`config.mk`:
```
export PLATFORM = ihp-sg13g2
export DESIGN_NAME = clk_div_ctrl
export DESIGN_NICKNAME = d
export VERILOG_FILES = /design/src/rtl/clk_div_ctrl.sv
export SDC_FILE = /design/constraint.sdc
export NUM_CORES = 1
export LEC_CHECK = 0
export ABC_AREA = 1
export BUFFER_PORTS_ARGS = -buffer_cell sg13g2_buf_2
export CORE_UTILIZATION = 45
export DETAILED_ROUTE_END_ITERATION = 8
export MAX_ROUTING_LAYER = Metal4
export PLACE_DENSITY = 0.65
export SLEW_MARGIN = 20
export SYNTH_ARGS = -nofsm -noshare
export SYNTH_HDL_FRONTEND = slang
export SYNTH_SLANG_ARGS = --single-unit
export TNS_END_PERCENT = 20
```
`constraint.sdc`:
```
create_clock -name clk_ref -period 2.95 [get_ports clk_ref]
set_input_delay 0 -clock clk_ref [delete_from_list [all_inputs] [get_ports clk_ref]]
set_output_delay 0 -clock clk_ref [all_outputs]
set_load 0.02 [all_outputs]
```
`src/rtl/clk_div_ctrl.sv`:
```
// Runtime-programmable clock divider controller.
// Produces a registered divided clock and a first-cycle-of-period tick from
// clk_ref. A new divisor can be offered through a valid/ready handshake. It
// takes effect only at a period boundary. Stopping always lets the current
// period finish, so the output never emits a runt pulse.
module clk_div_ctrl #(
    parameter int DIV_W   = 8,
    parameter int DIV_RST = 2
) (
    input  logic             clk_ref,
    input  logic             srst_n,
    input  logic             run,
    input  logic             cfg_valid,
    input  logic [DIV_W-1:0] cfg_div,
    output logic             cfg_ready,
    output logic             cfg_err,
    output logic             cfg_done,
    output logic [DIV_W-1:0] cur_div,
    output logic             div_out,
    output logic             tick,
    output logic             active
);

    localparam logic [DIV_W-1:0] ONE      = DIV_W'(1);
    localparam logic [DIV_W-1:0] TWO      = DIV_W'(2);
    localparam logic [DIV_W-1:0] DIV_INIT = DIV_W'(DIV_RST);

    typedef enum logic [1:0] {
        ST_STOP = 2'd0,
        ST_RUN  = 2'd1,
        ST_PEND = 2'd2
    } state_t;

    state_t           state_reg;
    logic [DIV_W-1:0] cnt_reg;
    logic [DIV_W-1:0] cur_div_reg;
    logic [DIV_W-1:0] pend_div_reg;
    logic             div_out_reg;
    logic             tick_reg;
    logic             err_reg;
    logic             done_reg;
    logic             ready_reg;
    logic             active_reg;

    logic             last_cycle;
    logic [DIV_W-1:0] cnt_inc;
    logic             inc_high;
    logic             accept;
    logic             cfg_ok;

    // Period bookkeeping and handshake qualification for the current cycle.
    // cnt_reg never exceeds cur_div-1, so cnt_inc cannot overflow.
    always_comb begin
        last_cycle = (cnt_reg == (cur_div_reg - ONE));
        cnt_inc    = cnt_reg + ONE;
        inc_high   = (cnt_inc < (cur_div_reg >> 1));
        accept     = cfg_valid & ready_reg;
        cfg_ok     = (cfg_div >= TWO);
    end

    // Controller FSM; every output is a register updated alongside the counter.
    always_ff @(posedge clk_ref) begin
        if (!srst_n) begin
            state_reg    <= ST_STOP;
            cnt_reg      <= '0;
            cur_div_reg  <= DIV_INIT;
            pend_div_reg <= '0;
            div_out_reg  <= 1'b0;
            tick_reg     <= 1'b0;
            err_reg      <= 1'b0;
            done_reg     <= 1'b0;
            ready_reg    <= 1'b1;
            active_reg   <= 1'b0;
        end else begin
            err_reg  <= accept & ~cfg_ok;
            done_reg <= 1'b0;
            tick_reg <= 1'b0;
            case (state_reg)
                ST_STOP: begin
                    cnt_reg     <= '0;
                    div_out_reg <= 1'b0;
                    // The divisor lands before a same-cycle start, so the
                    // first period already uses it.
                    if (accept && cfg_ok) begin
                        cur_div_reg <= cfg_div;
                        done_reg    <= 1'b1;
                    end
                    if (run) begin
                        state_reg   <= ST_RUN;
                        active_reg  <= 1'b1;
                        tick_reg    <= 1'b1;
                        div_out_reg <= 1'b1;
                    end
                end
                ST_RUN: begin
                    if (last_cycle) begin
                        cnt_reg <= '0;
                        if (run) begin
                            tick_reg    <= 1'b1;
                            div_out_reg <= 1'b1;
                            // A divisor arriving on the wrap waits one full
                            // period; this wrap keeps the old N.
                            if (accept && cfg_ok) begin
                                pend_div_reg <= cfg_div;
                                ready_reg    <= 1'b0;
                                state_reg    <= ST_PEND;
                            end
                        end else begin
                            state_reg   <= ST_STOP;
                            active_reg  <= 1'b0;
                            div_out_reg <= 1'b0;
                            // Stopping on this edge leaves no later boundary,
                            // so a divisor offered now is applied directly.
                            if (accept && cfg_ok) begin
                                cur_div_reg <= cfg_div;
                                done_reg    <= 1'b1;
                            end
                        end
                    end else begin
                        cnt_reg     <= cnt_inc;
                        div_out_reg <= inc_high;
                        if (accept && cfg_ok) begin
                            pend_div_reg <= cfg_div;
                            ready_reg    <= 1'b0;
                            state_reg    <= ST_PEND;
                        end
                    end
                end
                ST_PEND: begin
                    if (last_cycle) begin
                        cnt_reg     <= '0;
                        cur_div_reg <= pend_div_reg;
                        done_reg    <= 1'b1;
                        ready_reg   <= 1'b1;
                        if (run) begin
                            state_reg   <= ST_RUN;
                            tick_reg    <= 1'b1;
                            div_out_reg <= 1'b1;
                        end else begin
                            state_reg   <= ST_STOP;
                            active_reg  <= 1'b0;
                            div_out_reg <= 1'b0;
                        end
                    end else begin
                        cnt_reg     <= cnt_inc;
                        div_out_reg <= inc_high;
                    end
                end
                default: begin
                    state_reg   <= ST_STOP;
                    cnt_reg     <= '0;
                    div_out_reg <= 1'b0;
                    ready_reg   <= 1'b1;
                    active_reg  <= 1'b0;
                end
            endcase
        end
    end

    assign cfg_ready = ready_reg;
    assign cfg_err   = err_reg;
    assign cfg_done  = done_reg;
    assign cur_div   = cur_div_reg;
    assign div_out   = div_out_reg;
    assign tick      = tick_reg;
    assign active    = active_reg;

endmodule

```
`ihp-sg13g2_excerpts/config.mk`:
```
# From ihp-sg13g2/config.mk (excerpt)
# The design's config.mk overrides what is set with ?=.
export DONT_USE_CELLS += \
sg13g2_lgcp_1 \
sg13g2_sighold \
sg13g2_slgcp_1 \
sg13g2_dfrbp_2
export CORE_MARGIN ?= 17.5
export PLACE_DENSITY ?= 0.65
export MIN_ROUTING_LAYER    ?= Metal2
export MAX_ROUTING_LAYER    ?= Metal5
```
`ihp-sg13g2_excerpts/tech.lef`:
```
# From ihp-sg13g2/lef/sg13g2_tech.lef (excerpt)
LAYER Metal2
  TYPE ROUTING ;
  DIRECTION VERTICAL ;
  PITCH 0.48 ;
  WIDTH 0.20 ;
END Metal2
LAYER Metal3
  TYPE ROUTING ;
  DIRECTION HORIZONTAL ;
  PITCH 0.42 ;
  WIDTH 0.20 ;
END Metal3
LAYER Metal4
  TYPE ROUTING ;
  DIRECTION VERTICAL ;
  PITCH 0.48 ;
  WIDTH 0.20 ;
END Metal4
LAYER Metal5
  TYPE ROUTING ;
  DIRECTION HORIZONTAL ;
  PITCH 0.42 ;
  WIDTH 0.20 ;
END Metal5
# From ihp-sg13g2/lef/sg13g2_stdcell.lef (excerpt)
SITE CoreSite
  CLASS CORE ;
  SIZE 0.48 BY 3.78 ;
END CoreSite
```
`ihp-sg13g2_excerpts/setRC.tcl`:
```
# From ihp-sg13g2/setRC.tcl (excerpt)
# kohm/um and pF/um, for estimates until the routed wires are extracted.
set_layer_rc -layer Metal2 -resistance 2.53519E-03 -capacitance 1.69121E-04
set_layer_rc -layer Metal3 -resistance 1.54329E-03 -capacitance 1.82832E-04
set_layer_rc -layer Metal4 -resistance 6.31424E-04 -capacitance 1.66454E-04
set_layer_rc -layer Metal5 -resistance 6.84051E-04 -capacitance 8.57431E-05
set_wire_rc -signal -resistance 2.07259E-03 -capacitance 1.73072E-04
set_wire_rc -clock -resistance 2.48603E-03 -capacitance 1.44812E-04
```
`ihp-sg13g2_excerpts/cells.lib`:
```
/* An excerpt, not the whole library; the values are those that the flow read. Cells: for some kinds
   of gate, the type with the most instances after synthesis of run 1. Some cells of the worst setup
   path after layout of run 1 are included. Some of that path's arcs have their delay table, with
   only the index points near the path's slews and loads. Further tables are examples, with their
   first few index points only. Other cells, attributes and tables are omitted. */
/* ihp-sg13g2/lib/sg13g2_stdcell_typ_1p20V_25C.lib */
library (sg13g2_stdcell_typ_1p20V_25C) {
  delay_model : table_lookup;
  capacitive_load_unit (1,pf);
  leakage_power_unit : "1pW";
  time_unit : "1ns";
  voltage_unit : "1V";
  nom_temperature : 25;
  nom_voltage : 1.2;
  operating_conditions (sg13g2_stdcell_typ_1p20V_25C) {
    process : 1;
    temperature : 25;
    voltage : 1.2;
  }
  power_lut_template (POWER_7x7ds1) {
    variable_1 : input_transition_time;
    variable_2 : total_output_net_capacitance;
  }
  lu_table_template (TIMING_DELAY_7x7ds1) {
    variable_1 : input_net_transition;
    variable_2 : total_output_net_capacitance;
  }
  power_lut_template (passive_POWER_7x1ds1) {
    variable_1 : input_transition_time;
  }
  cell (sg13g2_buf_1) {
    area : 7.2576;
    pin (X) {
      direction : "output";
      function : "A";
      timing () {
        related_pin : "A";
        timing_sense : positive_unate;
        timing_type : combinational;
        cell_rise (TIMING_DELAY_7x7ds1) {
          index_1 ("0.0186, 0.0966, 0.174");
          index_2 ("0.001, 0.0234, 0.039, 0.0648");
          values ( \
            "0.0497009, 0.115315, 0.158891, 0.230819", \
            "0.0829743, 0.149228, 0.192875, 0.26469", \
            "0.103788, 0.170779, 0.214343, 0.286279" \
          );
        }
      }
    }
    pin (A) {
      direction : "input";
      capacitance : 0.00226339;
      rise_capacitance : 0.00229273;
      fall_capacitance : 0.00223405;
    }
  }
  cell (sg13g2_dfrbpq_1) {
    area : 48.9888;
    cell_leakage_power : 510.516;
    pin (Q) {
      direction : "output";
      function : "IQ";
    }
    pin (CLK) {
      direction : "input";
      capacitance : 0.00276968;
      rise_capacitance : 0.00296935;
      fall_capacitance : 0.00253673;
      internal_power () {
        rise_power (passive_POWER_7x1ds1) {
          index_1 ("0.0186, 0.0966, 0.174");
          values ( \
            "0.0110468, 0.0106605, 0.0106869" \
          );
        }
      }
    }
    pin (D) {
      direction : "input";
      capacitance : 0.00141962;
      rise_capacitance : 0.00140953;
      fall_capacitance : 0.00142972;
    }
    pin (RESET_B) {
      direction : "input";
      capacitance : 0.00508666;
      rise_capacitance : 0.00509659;
      fall_capacitance : 0.00507838;
    }
    ff (IQ,IQN) {
      clear : "RESET_B'";
      clocked_on : "CLK";
      next_state : "D";
    }
  }
  cell (sg13g2_inv_1) {
    area : 5.4432;
    cell_leakage_power : 63.0032;
    pin (Y) {
      direction : "output";
      function : "!(A)";
    }
    pin (A) {
      direction : "input";
      capacitance : 0.00286745;
      rise_capacitance : 0.0029192;
      fall_capacitance : 0.00281571;
    }
  }
  cell (sg13g2_nand2_1) {
    area : 7.2576;
    cell_leakage_power : 81.2456;
    pin (Y) {
      direction : "output";
      function : "!(A*B)";
      timing () {
        related_pin : "A";
        timing_sense : negative_unate;
        timing_type : combinational;
        cell_fall (TIMING_DELAY_7x7ds1) {
          index_1 ("0.0186, 0.0966, 0.174");
          index_2 ("0.001, 0.0234");
          values ( \
            "0.0301493, 0.124142", \
            "0.0529312, 0.165599", \
            "0.0657727, 0.201198" \
          );
        }
      }
      internal_power () {
        related_pin : "B";
        rise_power (POWER_7x7ds1) {
          index_1 ("0.0186, 0.0966, 0.174");
          index_2 ("0.001, 0.0234, 0.039");
          values ( \
            "0.00191815, 0.00206323, 0.00203896", \
            "0.00176814, 0.00192937, 0.00193448", \
            "0.00188254, 0.00186873, 0.00190522" \
          );
        }
      }
    }
    pin (A) {
      direction : "input";
      capacitance : 0.00288593;
      rise_capacitance : 0.00292764;
      fall_capacitance : 0.00284422;
    }
    pin (B) {
      direction : "input";
      capacitance : 0.00297812;
      rise_capacitance : 0.00309603;
      fall_capacitance : 0.0028602;
    }
  }
  cell (sg13g2_nor2_1) {
    area : 7.2576;
    pin (Y) {
      direction : "output";
      function : "!(A+B)";
      timing () {
        related_pin : "A";
        timing_sense : negative_unate;
        timing_type : combinational;
        cell_rise (TIMING_DELAY_7x7ds1) {
          index_1 ("0.0186, 0.0966");
          index_2 ("0.001, 0.0234");
          values ( \
            "0.0419479, 0.172917", \
            "0.0656106, 0.20404" \
          );
        }
      }
    }
    pin (A) {
      direction : "input";
      capacitance : 0.00304068;
      rise_capacitance : 0.00301218;
      fall_capacitance : 0.00306918;
    }
    pin (B) {
      direction : "input";
      capacitance : 0.00291906;
      rise_capacitance : 0.00299277;
      fall_capacitance : 0.00284534;
    }
  }
  cell (sg13g2_o21ai_1) {
    area : 9.072;
    pin (Y) {
      direction : "output";
      function : "!((A1+A2)*B1)";
      timing () {
        related_pin : "A2";
        timing_sense : negative_unate;
        timing_type : combinational;
        cell_fall (TIMING_DELAY_7x7ds1) {
          index_1 ("0.0966, 0.174");
          index_2 ("0.001, 0.0234");
          values ( \
            "0.0625656, 0.168741", \
            "0.0752713, 0.197652" \
          );
        }
      }
    }
    pin (A1) {
      direction : "input";
      capacitance : 0.00337155;
      rise_capacitance : 0.00346418;
      fall_capacitance : 0.00327892;
    }
    pin (A2) {
      direction : "input";
      capacitance : 0.0033406;
      rise_capacitance : 0.00352754;
      fall_capacitance : 0.00315366;
    }
    pin (B1) {
      direction : "input";
      capacitance : 0.00320963;
      rise_capacitance : 0.00329962;
      fall_capacitance : 0.00311964;
    }
  }
  cell (sg13g2_xnor2_1) {
    area : 14.5152;
    pin (Y) {
      direction : "output";
      function : "!(A^B)";
      timing () {
        related_pin : "B";
        timing_sense : non_unate;
        timing_type : combinational;
        cell_fall (TIMING_DELAY_7x7ds1) {
          index_1 ("0.0186, 0.0966, 0.174");
          index_2 ("0.001, 0.0234, 0.039");
          values ( \
            "0.0417193, 0.137047, 0.201079", \
            "0.0675306, 0.173567, 0.238452", \
            "0.0833229, 0.204682, 0.272579" \
          );
        }
      }
    }
    pin (A) {
      direction : "input";
      capacitance : 0.00562179;
      rise_capacitance : 0.00565498;
      fall_capacitance : 0.0055886;
    }
    pin (B) {
      direction : "input";
      capacitance : 0.00508831;
      rise_capacitance : 0.00510961;
      fall_capacitance : 0.00506701;
    }
  }
}
```
## Yosys cells after proc, flatten, opt, wreduce, memory -nomap -nowiden

Index checks and enable logic that the tools add are counted.

| storage, ports and cells | value |
|---|---|
| register bits after elaboration | 32 |
| bits in latches | 0 |
| memory bits (writable) | 0 |
| bits in read-only memories | 0 |
| input port bits | 12 |
| output and inout port bits | 14 |
| logic and storage cells | 75 |
| memories kept | 0 |

| operators by class | value |
|---|---|
| $add $sub $neg | 2 |
| $mul | 0 |
| div/mod/pow operators | 0 |
| order comparisons | 2 |
| eq/ne operators | 11 |
| shift-type cells | 0 |
| multiplexer cells | 34 |
| bitwise logic cells | 6 |
| reductions and logical operators | 10 |

Operators with widths:

| cell | number |
|---|---|
| $mux W8 | 7 |
| $pmux W8 S3 | 1 |
| $mux W1 | 15 |
| $ne A2 B2 Y1 const B | 6 |
| $mux W2 | 5 |
| $add A8 B1 Y8 const B | 1 |
| $eq A8 B8 Y1 | 1 |
| $ge A8 B2 Y1 const B | 1 |
| $lt A8 B7 Y1 | 1 |
| $sub A8 B1 Y8 const B | 1 |
| $pmux W1 S2 | 3 |
| $pmux W1 S3 | 2 |
| $pmux W2 S3 | 1 |
| $reduce_and A3 Y1 | 2 |
| $not A1 Y1 | 4 |
| $reduce_and A2 Y1 | 2 |
| $reduce_and A4 Y1 | 1 |
| $ne A3 B3 Y1 const B | 1 |
| $reduce_bool A3 Y1 | 1 |
| $reduce_or A3 Y1 | 1 |
| $and A1 B1 Y1 | 2 |
| $eq A2 B1 Y1 const B | 1 |
| $eq A2 B2 Y1 const B | 1 |
| $logic_not A2 Y1 | 1 |
| 3 further kinds | 3 |

## Logic depth before layout (Yosys ltp)

Gate-level depths: netlist of run 1.

| depth | value |
|---|---|
| depth after elaboration | 6 |
| mapped depth | 15 |
| gate-level depth less buffers | 14 |

## Worst setup path after synthesis of run 1

Ideal clock, no wire load.

| timing path | value |
|---|---|
| path type | reg-to-reg |
| start | register cur_div_reg[1] (netlist: cur_div[1]) |
| end | register pend_div_reg[7] |
| setup time | 123 ps |
| arrival | 1365 ps |
| required time | 2827 ps |
| setup slack | 1463 ps |
| cell stages (with the launch flop) | 13 |
| buffers on the path | 1 |
| clock period less this slack | 1487 ps |
| cells stage by stage | dfrbpq_1 nor2_2 nand3_1 nor2_2 nand2_1 nand2_1 xnor2_1 nor2_1 nand3_1 nand2_2 buf_8 o21ai_1 a21oi_1 |

| between the ends | value |
|---|---|
| cells in the longest elaborated chain, start to end | 4 |
| elaborated cells on any way between the ends | 5 |
| those cells by class | add/sub: 1; eq/ne: 2; mux: 1; reduce/logical: 1 |

Ends and longest elaborated chain:

| what | RTL line | source |
|---|---|---|
| start, declared | 36 | `logic [DIV_W-1:0] cur_div_reg;` |
| start signal, assigned | 85 | `cur_div_reg <= cfg_div;` |
| start signal, assigned | 115 | `cur_div_reg <= cfg_div;` |
| start signal, assigned | 132 | `cur_div_reg <= pend_div_reg;` |
| $sub A8 B1 Y8 (*) | 54 | `last_cycle = (cnt_reg == (cur_div_reg - ONE));` |
| $eq A8 B8 Y1 (*) | 54 |  |
| $ne A2 B2 Y1 (no line) | n/a |  |
| $reduce_and A2 Y1 (no line) | n/a |  |
| end signal, assigned | 104 | `pend_div_reg <= cfg_div;` |
| end signal, assigned | 123 | `pend_div_reg <= cfg_div;` |
| end, declared | 37 | `logic [DIV_W-1:0] pend_div_reg;` |

Every way passes the cells marked *; elsewhere a longest branch is shown, timed or not.
A chain may end at the register's enable or synchronous reset.

## Final worst setup path of run 1

| timing path | value |
|---|---|
| start | register cur_div_reg[1] (netlist: cur_div[1]) |
| end | register pend_div_reg[4] |

The elaborated chain is that of the path after synthesis.

## Use of the excerpt's cells after synthesis of run 1

Instances and area:

| cell | number | area (µm²) |
|---|---|---|
| nand2_1 | 62 | 450.0 |
| dfrbpq_1 | 32 | 1567.6 |
| inv_1 | 31 | 168.7 |
| nor2_1 | 27 | 196.0 |
| o21ai_1 | 21 | 190.5 |
| xnor2_1 | 10 | 145.2 |
| buf_1 | 2 | 14.5 |
| types not in the excerpt (17) | 80 | 767.5 |
| all cells | 265 | 3499.9 |

## Worst setup path after layout of run 1, arc by arc

Loads are pin plus wire capacitance. Wire resistance can move a delay away from a plain table lookup.

| launch | value |
|---|---|
| path type | reg-to-reg |
| clock arrival at the launching flip-flop | 0.2214 ns |

Arc by arc:

| cell | pins | edges | wire delay to the input (ns) | input slew (ns) | load (pF) | cell delay (ns) |
|---|---|---|---|---|---|---|
| dfrbpq_1 | CLK -> Q | rise -> fall | 0.0000 | 0.0363 | 0.0244 | 0.2196 |
| nor2_2 | B -> Y | fall -> rise | 0.0001 | 0.0805 | 0.0170 | 0.1036 |
| nand3_1 | A -> Y | rise -> fall | 0.0002 | 0.0928 | 0.0168 | 0.1720 |
| nor2_2 | B -> Y | fall -> rise | 0.0002 | 0.1629 | 0.0070 | 0.0867 |
| nand2_1 | A -> Y | rise -> fall | 0.0000 | 0.0691 | 0.0142 | 0.1073 |
| nand2_1 | A -> Y | fall -> rise | 0.0001 | 0.0963 | 0.0109 | 0.0813 |
| xnor2_1 | B -> Y | rise -> fall | 0.0001 | 0.0654 | 0.0038 | 0.0699 |
| nor2_1 | A -> Y | fall -> rise | 0.0000 | 0.0484 | 0.0114 | 0.1133 |
| nand3_1 | A -> Y | rise -> fall | 0.0001 | 0.1121 | 0.0189 | 0.1934 |
| nand2_2 | A -> Y | fall -> rise | 0.0002 | 0.1822 | 0.0156 | 0.0859 |
| buf_1 | A -> X | rise -> rise | 0.0002 | 0.0680 | 0.0298 | 0.1543 |
| buf_1 | A -> X | rise -> rise | 0.0004 | 0.1271 | 0.0354 | 0.1911 |
| o21ai_1 | A2 -> Y | rise -> fall | 0.0001 | 0.1500 | 0.0052 | 0.0932 |
| a21oi_1 | B1 -> Y | fall -> rise | 0.0001 | 0.0608 | 0.0048 | 0.0823 |

| at the end point | value |
|---|---|
| arrival | 1.9770 ns |
| required time | 3.0418 ns |
| setup slack | 1.0648 ns |

==> results list, run 1 <==
* Outcome: finished clean
- Global placement routability congestion: ~0.58
- Via count of the first global-routing pass: around 1,800
* Sequential share of power: 60.2%
* Worst IR Drop VDD: roughly 0.002 V
- Crit share post-route: ~64%
- Setup repair after global routing missed its margin: false
- The count of endpoints failing hold in the final timing report is 0.
* Skew final: 0.00643 ns
- Combinational share of power: a little over a fifth
- Final setup vio count: 0
- Root buf cell: buf_4
- Initial standard-cell utilization of the core: 47.9%
* Register bit count reported by yosys: 32
* Synth-to-Final Area Change: 19.5%
- Die extent in y: around 120 um
* Post-CTS clock slew at the launch and capture registers of the worst setup and hold paths: approximately 0.04 ns
- DIE WIDTH: roughly 120 um
- CTS built an H-tree with a depth of 3.
- Length of routed Metal4 wiring: 79 um
* Drt initial violations: slightly above 90
* Vias/cell: ~5.0
- Clock net sink count: 32
* Residual DRC count: 0
- Router iterations before antenna repair: 4
- The worst setup path is launched from a flop.
- The worst register-to-register path has a depth of 13.
- Counting the buffers created by CTS gives 9.
* Power per cell area: 265 nW/um^2
- Initial antenna violation count: 0
- The number of max-slew violations in the final report is 0.
* Number of fillers in the final layout: 449
* Placeable core region: around 7300 sq um
* Startpoint of the worst-slack reg-to-reg timing path: cur_div[1]
- The number of max-fanout violations in the final report came to 0.
- In this run the most critical hold path is launched from cfg_div[5].
- The wire-length estimate of the detail-placed layout is 4750 um.
* Clock period minus final worst setup slack: 1.89 ns
- Fin util: between 50% and 60%
* Port Buf Inserts: 25
- For this block, wires on Metal2 add up to roughly 3300 um.
- TritonCTS built the clock tree.
- Terminus of the critical flop-to-flop path: pend_div_reg[4]
- Cells with a size suffix above 1 make up roughly 13% of the layout.
- Wire length on Metal3: ~2500 um
- Setup TNS: 0 ns
- Timing would allow up to about 530 MHz.
- Count of mapped cells out of synthesis: 265
* Maximum number of pins on one net before global-route repair: 9
* Slew headroom: 89.7%
- Leak pwr: 206 nW
* Max-cap viol count: 0
- Counting instances, the worst hold path has a depth of 3.
- Seq/Total Area, Yosys: 44.8%
- Tightest Hold Check Type: input port to flop
* Tot GR Track Use: under 10%
- Transition at the pin with the smallest max-transition slack: roughly 0.26 ns
- Tap cell count: 0
* Detailed Route WL: approximately 5800 um
- Yosys Warn Count: 1
- Routed WL per cell: 17.2 um
- For the worst setup path, the data required time is around 3 ns.
* Floorplan die area: between 15,000 and 20,000 sq um
* P_sw: about 0.26 mW
* Top flip-flop cell by instance count after synthesis: dfrbpq_1
- Number of placed I/O pins: 26
* Synth unique cells: 24
- Clock latency on the worst-skew pair, taken at its later pin, is 0.23 ns.
- Total gr overflow: 0
- The biggest area contributor in the post-synthesis netlist is dfrbpq_1.
- Maximum number of buffers from clock root to sink: 2
* Clock Power Share: a little under a fifth
* Proportion of total power due to net switching: a little under a quarter
- Of the post-synthesis cell area, the dominant cell type holds 44.8%.
* Post-Synthesis Mean Instance Area: approximately 13 sq um
* Crit Path Max Fanout: 8
- Critical path arrival: ~2 ns
* P_int: 0.846 mW
- Detailed-route via count: ~1,700
- Antenna diode count: 0
* Cell with the most instances after synthesis: nand2_1
* Wire length of the first global-routing pass: 9940 um
- Post-layout net count: around 350
* Crit path capture type: flop
- WHS Endpoint: pend_div_reg[5]
* Worst R2R Setup Slack: 1.06 ns
- Cell types occupying the most area after synthesis: dfrbpq_1, nand2_1, nor2_1
* Final ANT Viol Nets: 0
* Summed instance area of the synthesized netlist: 3500 sq um
- In the synthesized netlist, the cells that appear most often are nand2_1, dfrbpq_1, inv_1.
* Crit Path Class: flop to flop
- Row cnt: 22
[placed cells by master, fill, tap and decap left out, types with 3 or more instances in the layout]
cell / instances
buf_4: 9
nand2b_1: 3
a21oi_1: 20
nand2_1: 62
buf_2: 25
nor3_1: 4
nand3_1: 21
dlygate4sd3_1: 7
and2_1: 4
nor2b_1: 8
xnor2_1: 10
o21ai_1: 21
nor2_1: 27
inv_1: 31
buf_1: 8
tiehi: 32
dfrbpq_1: 32
nor2_2: 5
[cells by family after synthesis]
family / count (synthesis) / share of synthesized area, %
compound gates: 42 / 10.9
xor+xnor: 11 / 4.56
buf+inv: 39 / 7.26
flops: 32 / 44.8
simple gates: 140 / 32.2
other cells: 1 / 0.207
[through the flow]
stage	power, mW	setup slack, ns	instances	hold WS (ns)	area, sq um
3_5_place_dp	0.898	1.09	323	0.198	3940
2_1_floorplan	0.836	1.46	296	0.113	3720
4_1_cts	1.12	1.06	338	0.00209	4170
5_1_grt	1.17	0.790	339	0.0124	4180
6_report	1.11	1.06	339	0.0228	4180
3_3_place_gp	0.895	1.19	323	0.189	3940
[per-layer routing]
layer	vias up	share of wire, %	global-route usage (%)
Metal2	676	56	14.8
Metal5	-	0	-
Metal1	984	-	-
Metal4	0	1.4	0
Metal3	21	43	9.25
[power by group through the flow]
stage	clock network, mW	registers, mW	logic (mW)
2_1_floorplan	0	0.685	0.151
3_3_place_gp	0	0.672	0.223
3_5_place_dp	0	0.673	0.225
4_1_cts	0.218	0.667	0.232
5_1_grt	0.235	0.670	0.264
6_report	0.210	0.666	0.231
[timing repair]
item | in CTS | in global routing
hold buffers | 6 | 1
gates resized for setup | 0 | 0
setup buffers | 0 | 0
hold endpoints to repair | 6 | 1
[worst max-delay path, stage by stage, from the launching register on]
cell      delay (ns)
dfrbpq_1        0.22
nor2_2          0.10
nand3_1         0.17
nor2_2          0.09
nand2_1         0.11
nand2_1         0.08
xnor2_1         0.07
nor2_1          0.11
nand3_1         0.19
nand2_2         0.09
buf_1           0.15
buf_1           0.19
o21ai_1         0.09
a21oi_1         0.08
[cell type report]
class,count,area (sq um),share of cell area (%)
multi-input cells,193,1670,39.9
inverters,33,183,4.38
tie cells,32,232,5.55
repair buffers,40,399,9.54
clock buffers,9,131,3.12
flip-flops and latches,32,1570,37.5
[worst max path at each step]
| stage | from | endpoint | slack (ns) | cells after the start |
|---|---|---|---|---|
| 2_1_floorplan | cur_div[1] | pend_div_reg[7] | 1.46 | 12 |
| 5_1_grt | cur_div[1] | pend_div_reg[4] | 0.79 | 13 |
| 3_3_place_gp | cur_div[1] | pend_div_reg[0] | 1.19 | 13 |
| 4_1_cts | cur_div[1] | pend_div_reg[4] | 1.06 | 13 |
| 6_report | cur_div[1] | pend_div_reg[4] | 1.06 | 13 |
| 3_5_place_dp | cur_div[1] | pend_div_reg[4] | 1.09 | 13 |
(Power assumes the default switching activity.)
==> inputs of run 2 (changes only) <==
--- a/config.mk
+++ b/config.mk
@@ -10,7 +10,7 @@
 export CORE_UTILIZATION = 45
 export DETAILED_ROUTE_END_ITERATION = 8
 export MAX_ROUTING_LAYER = Metal4
-export PLACE_DENSITY = 0.65
+export PLACE_DENSITY = 0.68
 export SLEW_MARGIN = 20
 export SYNTH_ARGS = -nofsm -noshare
 export SYNTH_HDL_FRONTEND = slang
==> constraint.sdc (replaced) <==
create_clock -name clk_ref -period 1.6 [get_ports clk_ref]
set_input_delay 0 -clock clk_ref [delete_from_list [all_inputs] [get_ports clk_ref]]
set_output_delay 0 -clock clk_ref [all_outputs]
set_load 0.02 [all_outputs]
==> results list, run 2 (same netlist as run 1, synthesis figures left out) <==
- Outcome: finished clean
- Setup repair after global routing missed its margin: true
- Die extent in y: approximately 120 um
- Crit Path Class: flop to flop
- In this run the critical register-to-register path is launched from cur_div[0].
* Detailed-route via count: about 1,800
* Clock Power Share: 18.8%
- After routing the design area is 4370 sq um.
* Router iterations before antenna repair: 4
- Cell Area, Placed: around 4000 sq um
- Dividing the detail-routed wire length by the instance count gives 17.8 um.
* Slew headroom: around nine tenths
- Pins over their fanout limit: 0
- Clock period minus final worst setup slack: about 1.5 ns
- Skew final: about 0.0073 ns
- Most common cell after layout, fill and taps aside: nand2_1
* Total number of H-tree levels: 3
* Clock net sink count: 32
* Cell family with most CP delay: simple AND/OR/NAND/NOR gates
- Data on the critical path is required at its endpoint by ~1.7 ns.
- Number of placed I/O pins: 26
- Crit Path Max Fanout: 8
- The tool flagged a number of max-cap violations equal to 0.
- For this configuration, the core starts out at a cell density of between 40% and 50%.
- Worst Min Path Start: cfg_div[4]
- The share of total power dissipated in sequential elements is 58.5%.
- After clock tree synthesis, the clock-pin slew on the worst setup and hold paths is about 0.04 ns.
* Maximum number of pins on one net before global-route repair: 9
- In this run switching power makes up between 20% and 30% of total power.
- Tightest Hold Check Type: input port to flop
- Routability-driven placement finished with a final weighted congestion of between 0.5 and 0.6.
* Highest cell delay on the worst timing path: 0.20 ns
- The root buffer cell chosen for the clock tree is buf_4.
* Transition at the pin with the smallest max-transition slack: 0.220 ns
- Data arrives at the worst endpoint at approximately 1.6 ns.
* Antenna diode count: 0
- STA classifies the critical path endpoint as a flop.
- TritonCTS built the clock tree.
* Port Buf Inserts: 25
- Wire length of the first global-routing pass: 10,500 um
- Worst R2R Setup Slack: 0.11 ns
* Setup TNS: 0 ns
- The signal on the critical path passes through nor2_2, buf_1, xnor2_1, nand2_1, nand2_1, nand2_2, nor2_2, nand2_2, nor2_2, nand3_1, nand2_2, buf_8, o21ai_1, a21oi_1.
* Share of layout cells above drive strength 1: 16.9%
* Leak pwr: approximately 200 nW
- STA classifies the critical path startpoint as a flop.
- The internal portion of the total power is between 1.5 and 2 mW.
* Half-perimeter wire length of the detailed placement result: between 4000 and 5000 um
- Detailed Route WL: 6330 um
* Via count of the first global-routing pass: between 1,500 and 2,000
* Number of fillers in the final layout: 416
* Tot GR Track Use: under 10%
- Number of buffers inserted during clock tree synthesis: 9
- The number of antenna violations at the first check in global routing came to 0.
- In the final design database the tool counted between 300 and 400 nets.
- Setup violations remaining at the end of the flow were counted as 0.
- Row generation in the floorplan step produced 22 rows.
* DIE WIDTH: 123 um
- Worst IR Drop VDD: between 0.005 and 0.006 V
- Together, buffers and inverters on the worst path number 2.
- The clock passes through at most 2 buffers.
- The worst path uses 92.9% of the clock period.
* Final hold violation count: 0
- P_sw: between 0.5 and 0.6 mW
- Total gr overflow: 0
- In the routed layout, each cell is associated on average with a via count of 5.15.
- In the routed design, unresolved DRC markers number 0.
* Combinational share of power: between 20% and 30%
- The area growth from synthesis to layout is 24.7%.
- The floorplan step defined a core boundary enclosing between 7000 and 8000 sq um.
* Commonest non-fill, non-tap cells in the layout: nand2_1, tiehi, inv_1
* Final ANT Viol Nets: 0
- For this floorplan the total number of well-tap instances is 0.
- Latest clock arrival within the worst-skew pair: roughly 0.22 ns
* Fmax: roughly 670 MHz
- The number of max-slew violations in the final report is 0.
- Cell at the slowest stage of the critical path: dfrbpq_2
- Floorplan die area: 15,200 sq um
- Power per cell area: just under 500 nW/um^2
- For this block, the initial DRC count from the detailed router was 87.
- The most critical setup path has its startpoint at cur_div[0].
-- run 2: final cells by class --
class                      count  area (sq um)  share of cell area (%)
clock buffer                   9           131                    2.99
inverter                      33           185                    4.24
multi-input combinational    193          1700                    38.9
sequential                    32          1570                    36.0
tie                           32           232                    5.32
timing repair buffer          56           548                    12.6
-- run 2: worst min-delay path, stage by stage --
cell	delay (ns)
buf_2	0.07
o21ai_1	0.09
a21oi_1	0.04
-- run 2: path summary, 6_finish.rpt --
kind,endpoint,cells past startpoint
hold reg to reg,pend_div_reg[3],2
setup / recovery,pend_div_reg[4],14
hold / removal,pend_div_reg[4],3
setup reg to reg,pend_div_reg[4],14
-- run 2: through the flow --
stage                     worst slack (ns)  power, mW  util, %  cells  hold WS, ns
after floorplan                      0.113       1.54        -    296        0.113
after global placement              0.0759       1.66     55.0    330        0.191
after detailed placement           0.00904       1.67     55.0    330        0.193
after CTS                           0.0109       2.08     58.1    345      0.00169
after global routing               -0.0453       2.22     59.8    355      0.00169
final                                0.114       2.10     59.8    355      0.00900
-- run 2: repair_timing --
| item | 4_1_cts | 5_1_grt |
|---|---|---|
| resized for setup | 0 | 13 |
| setup buffers | 1 | 9 |
| setup endpoints to repair | 2 | 28 |
| hold endpoints to repair | 5 | 1 |
| gates cloned | 0 | 0 |
| pin swaps | 1 | 12 |
| hold buffers | 5 | 1 |
-- run 2: power groups by stage --
| stage | logic [mW] | registers (mW) | clock network (mW) |
|---|---|---|---|
| 2_1_floorplan | 0.279 | 1.26 | 0 |
| 3_3_place_gp | 0.432 | 1.23 | 0 |
| 3_5_place_dp | 0.437 | 1.24 | 0 |
| 4_1_cts | 0.446 | 1.22 | 0.410 |
| 5_1_grt | 0.540 | 1.23 | 0.446 |
| 6_report | 0.478 | 1.23 | 0.395 |
-- run 2: per-layer routing --
metal | global-route usage (%) | share of wire, % | routed length [um]
Metal3 | 9.32 | 41 | 2600
Metal4 | 0 | 2.4 | 154
Metal2 | 15.6 | 56 | 3570
Metal5 | - | 0 | 0
==> inputs of run 3 (changes only) <==
--- a/config.mk
+++ b/config.mk
@@ -9,6 +9,7 @@
 export BUFFER_PORTS_ARGS = -buffer_cell sg13g2_buf_2
 export CORE_UTILIZATION = 45
 export DETAILED_ROUTE_END_ITERATION = 8
+export GPL_TIMING_DRIVEN = 0
 export MAX_ROUTING_LAYER = Metal4
 export PLACE_DENSITY = 0.68
 export SLEW_MARGIN = 20
==> results list, run 3 (same netlist as run 1, synthesis figures left out) <==
- The clock passes through at most 2 buffers.
- Of the total power, the share spent switching nets is 24.2%.
- Across all register-to-register paths, the minimum setup slack is ~0.0065 ns.
* Number of placed I/O pins: 26
- In this run, CTS created clock tree buffers numbering 9.
- Dividing total power by cell area gives a power density of 468 nW/um^2.
* Commonest non-fill, non-tap cells in the layout: nand2_1, tiehi, inv_1
- Setup repair after global routing missed its margin: true
- STA puts the critical path data required time at 1.71 ns.
- After clock tree synthesis, the clock-pin slew on the worst setup and hold paths is 0.04 ns.
- Tightest Hold Check Type: input port to flop
- In the finished design, the share of the clock period the worst path needs comes to between 90 and 100%.
* Ordered list of cells on the worst path: nor2_2, buf_1, nand2_1, nand2_1, nand2_1, nand2_1, nand2_1, nor2_2, nand2_2, nor2_2, nand4_1, buf_2, buf_8, nand2_2, nand2_1, nor2b_1
- Root buf cell: buf_4
* Half-perimeter wire length of the detailed placement result: ~4900 um
- Maximum number of pins on one net before global-route repair: 9
- The setup path with the least slack is of type flop to flop.
- Placement Setup Slack: -0.377 ns
* Number of cells traversed by the worst hold path: 3
- Initial standard-cell utilization of the core: between 40% and 50%
- The first global-routing pass estimated roughly 11,000 um of wire.
- For the pin with the worst max-slew slack, the measured transition is a little over 0.2 ns.
* Vias/cell: roughly 5
- Across all layers, the routed design uses roughly 1,800 vias.
- The number of max-slew violations in the final report was 0.
- P_sw: roughly 0.51 mW
* Drt initial violations: a little over 90
- Wires add up to roughly 6500 um.
* Placeable core region: 7300 sq um
- The number of max-fanout violations in the final report came to 0.
* Setup WS post-layout: roughly 0.0065 ns
- P_int: between 1.5 and 2 mW
- Most common cell after layout, fill and taps aside: nand2_1
- Final setup vio count: 0
- Global routing used about 8.4% of the available tracks across all layers.
- Global placement routability congestion: about 0.6
- The die is approximately 120 um tall.
* Floorplan die area: approximately 15,000 sq um
- Leak pwr: approximately 190 nW
- Clock tree from TritonCTS: built
* Crit path capture type: flop
- Per report_power, the clock group accounts for a little under a fifth of the total.
- The number of antenna violations at the first check in global routing was 0.
- The detail route stage leaves a number of antenna-violating nets equal to 0.
- On the final layout, the worst hold slack is roughly 0.019 ns.
* Depth of the worst register-to-register path: 16
- After detailed routing, the number of remaining DRC violations is 0.
* Total number of H-tree levels: 3
* Via count of the first global-routing pass: approximately 1,800
- The critical path runs through a total of 16 cells.
- In this run, flip-flops and latches consume between 50% and 60% of the power.
- Combinational share of power: about a quarter
- Tap cell count: 0
- Highest cell delay on the worst timing path: about 0.2 ns
- Share of layout cells above drive strength 1: a little under a fifth
* CP dominant cell by count: nand2_1
* Cell family with most CP delay: simple AND/OR/NAND/NOR gates
- At the worst endpoint, the arrival time is approximately 1.7 ns.
- The smallest clock period supported by the final layout is computed as ~1.6 ns.
* Total gr overflow: 0
* Post-layout net count: 377
* Skew final: around 0.0037 ns
- The run finished with clean final reports.
- After floorplanning, the core was divided into 22 placement rows.
* Port Buf Inserts: 24
- Among all stages on the critical path, the largest delay is contributed by dfrbpq_2.
- Router iterations before antenna repair: 4
- Timing would allow up to 628 MHz.
* Startpoint type of the worst setup path: flop
* Number of instances in the placed design: about 330
* Final hold violation count: 0
- The tool flagged a number of max-cap violations equal to 0.
- Slew headroom: 91.8%
- Relative to the synthesized area, the layout overhead comes to 29.9%.
- Number of buffers and inverters on the critical path: 3
* DIE WIDTH: about 120 um
- Latest clock arrival within the worst-skew pair: roughly 0.22 ns
- The repair_antennas step left the layout with diodes totalling 0.
* Clock net sink count: 32
* Crit Path Max Fanout: 8
* Number of standard cells in the final layout excluding fillers: between 300 and 400
- Worst IR Drop VDD: 0.00677 V
- Dividing the detail-routed wire length by the instance count gives ~18 um.
run 3: final cells by class:
type / instances / area [sq um]
repair buffers: 59 / 631
flip-flops and latches: 32 / 1570
clock buffers: 9 / 131
plain buffers: 5 / 61.7
tie cells: 32 / 232
inverters: 33 / 185
fillers: 406 / 2760
multi-input cells: 193 / 1730
run 3: repair_timing:
item / CTS / global route
setup endpoints to repair: 18 / 28
pin swaps: 5 / 13
setup buffers: 8 / 13
hold buffers: 7 / 1
resized for setup: 7 / 26
hold endpoints to repair: 6 / 1
cloned: 0 / 0
run 3: metal layers:
metal   up-vias  wire (um)  GRT usage [%]  part of all wire, %
Metal1     1034          -              -                    -
Metal2      773       3750           16.4                   58
Metal3       25       2630           8.79                   40
Metal4        0        126              0                  1.9
Metal5        -          0              -                    0
run 3: power groups by stage:
stage	Sequential, mW	Clock, mW	Combinational [mW]
floorplan	1.26	0	0.279
global placement	1.24	0	0.414
detailed placement	1.24	0	0.427
CTS	1.23	0.408	0.454
global route	1.24	0.441	0.567
finish	1.23	0.391	0.505
run 3: final timing paths:
| check | startpoint | to |
|---|---|---|
| worst min register to register | pend_div_reg[3] | pend_div_reg[3] |
| worst min-delay path | cfg_div[4] | pend_div_reg[4] |
| worst max register to register | cur_div[1] | cur_div[3] |
| worst max-delay path | cur_div[1] | cur_div[3] |
run 3: worst register-to-register path, stage by stage, from the launching register on:
cell and delay (ns):
dfrbpq_2 0.20, nor2_2 0.08, buf_1 0.11, nand2_1 0.08, nand2_1 0.06, nand2_1 0.05, nand2_1 0.04, nand2_1 0.06
nor2_2 0.09, nand2_2 0.08, nor2_2 0.10, nand4_1 0.10, buf_2 0.11, buf_8 0.09, nand2_2 0.09, nand2_1 0.07
nor2b_1 0.08
run 3: metrics by stage:
step	setup TNS (ns)	total power [mW]	util (%)	instance area, sq um
2_1_floorplan	0	1.54	-	3720
3_3_place_gp	-0.721	1.65	54.0	3940
3_5_place_dp	-3.67	1.67	54.7	3990
4_1_cts	0	2.09	59.0	4310
5_1_grt	-1.67	2.24	62.2	4550
6_report	0	2.13	62.2	4550
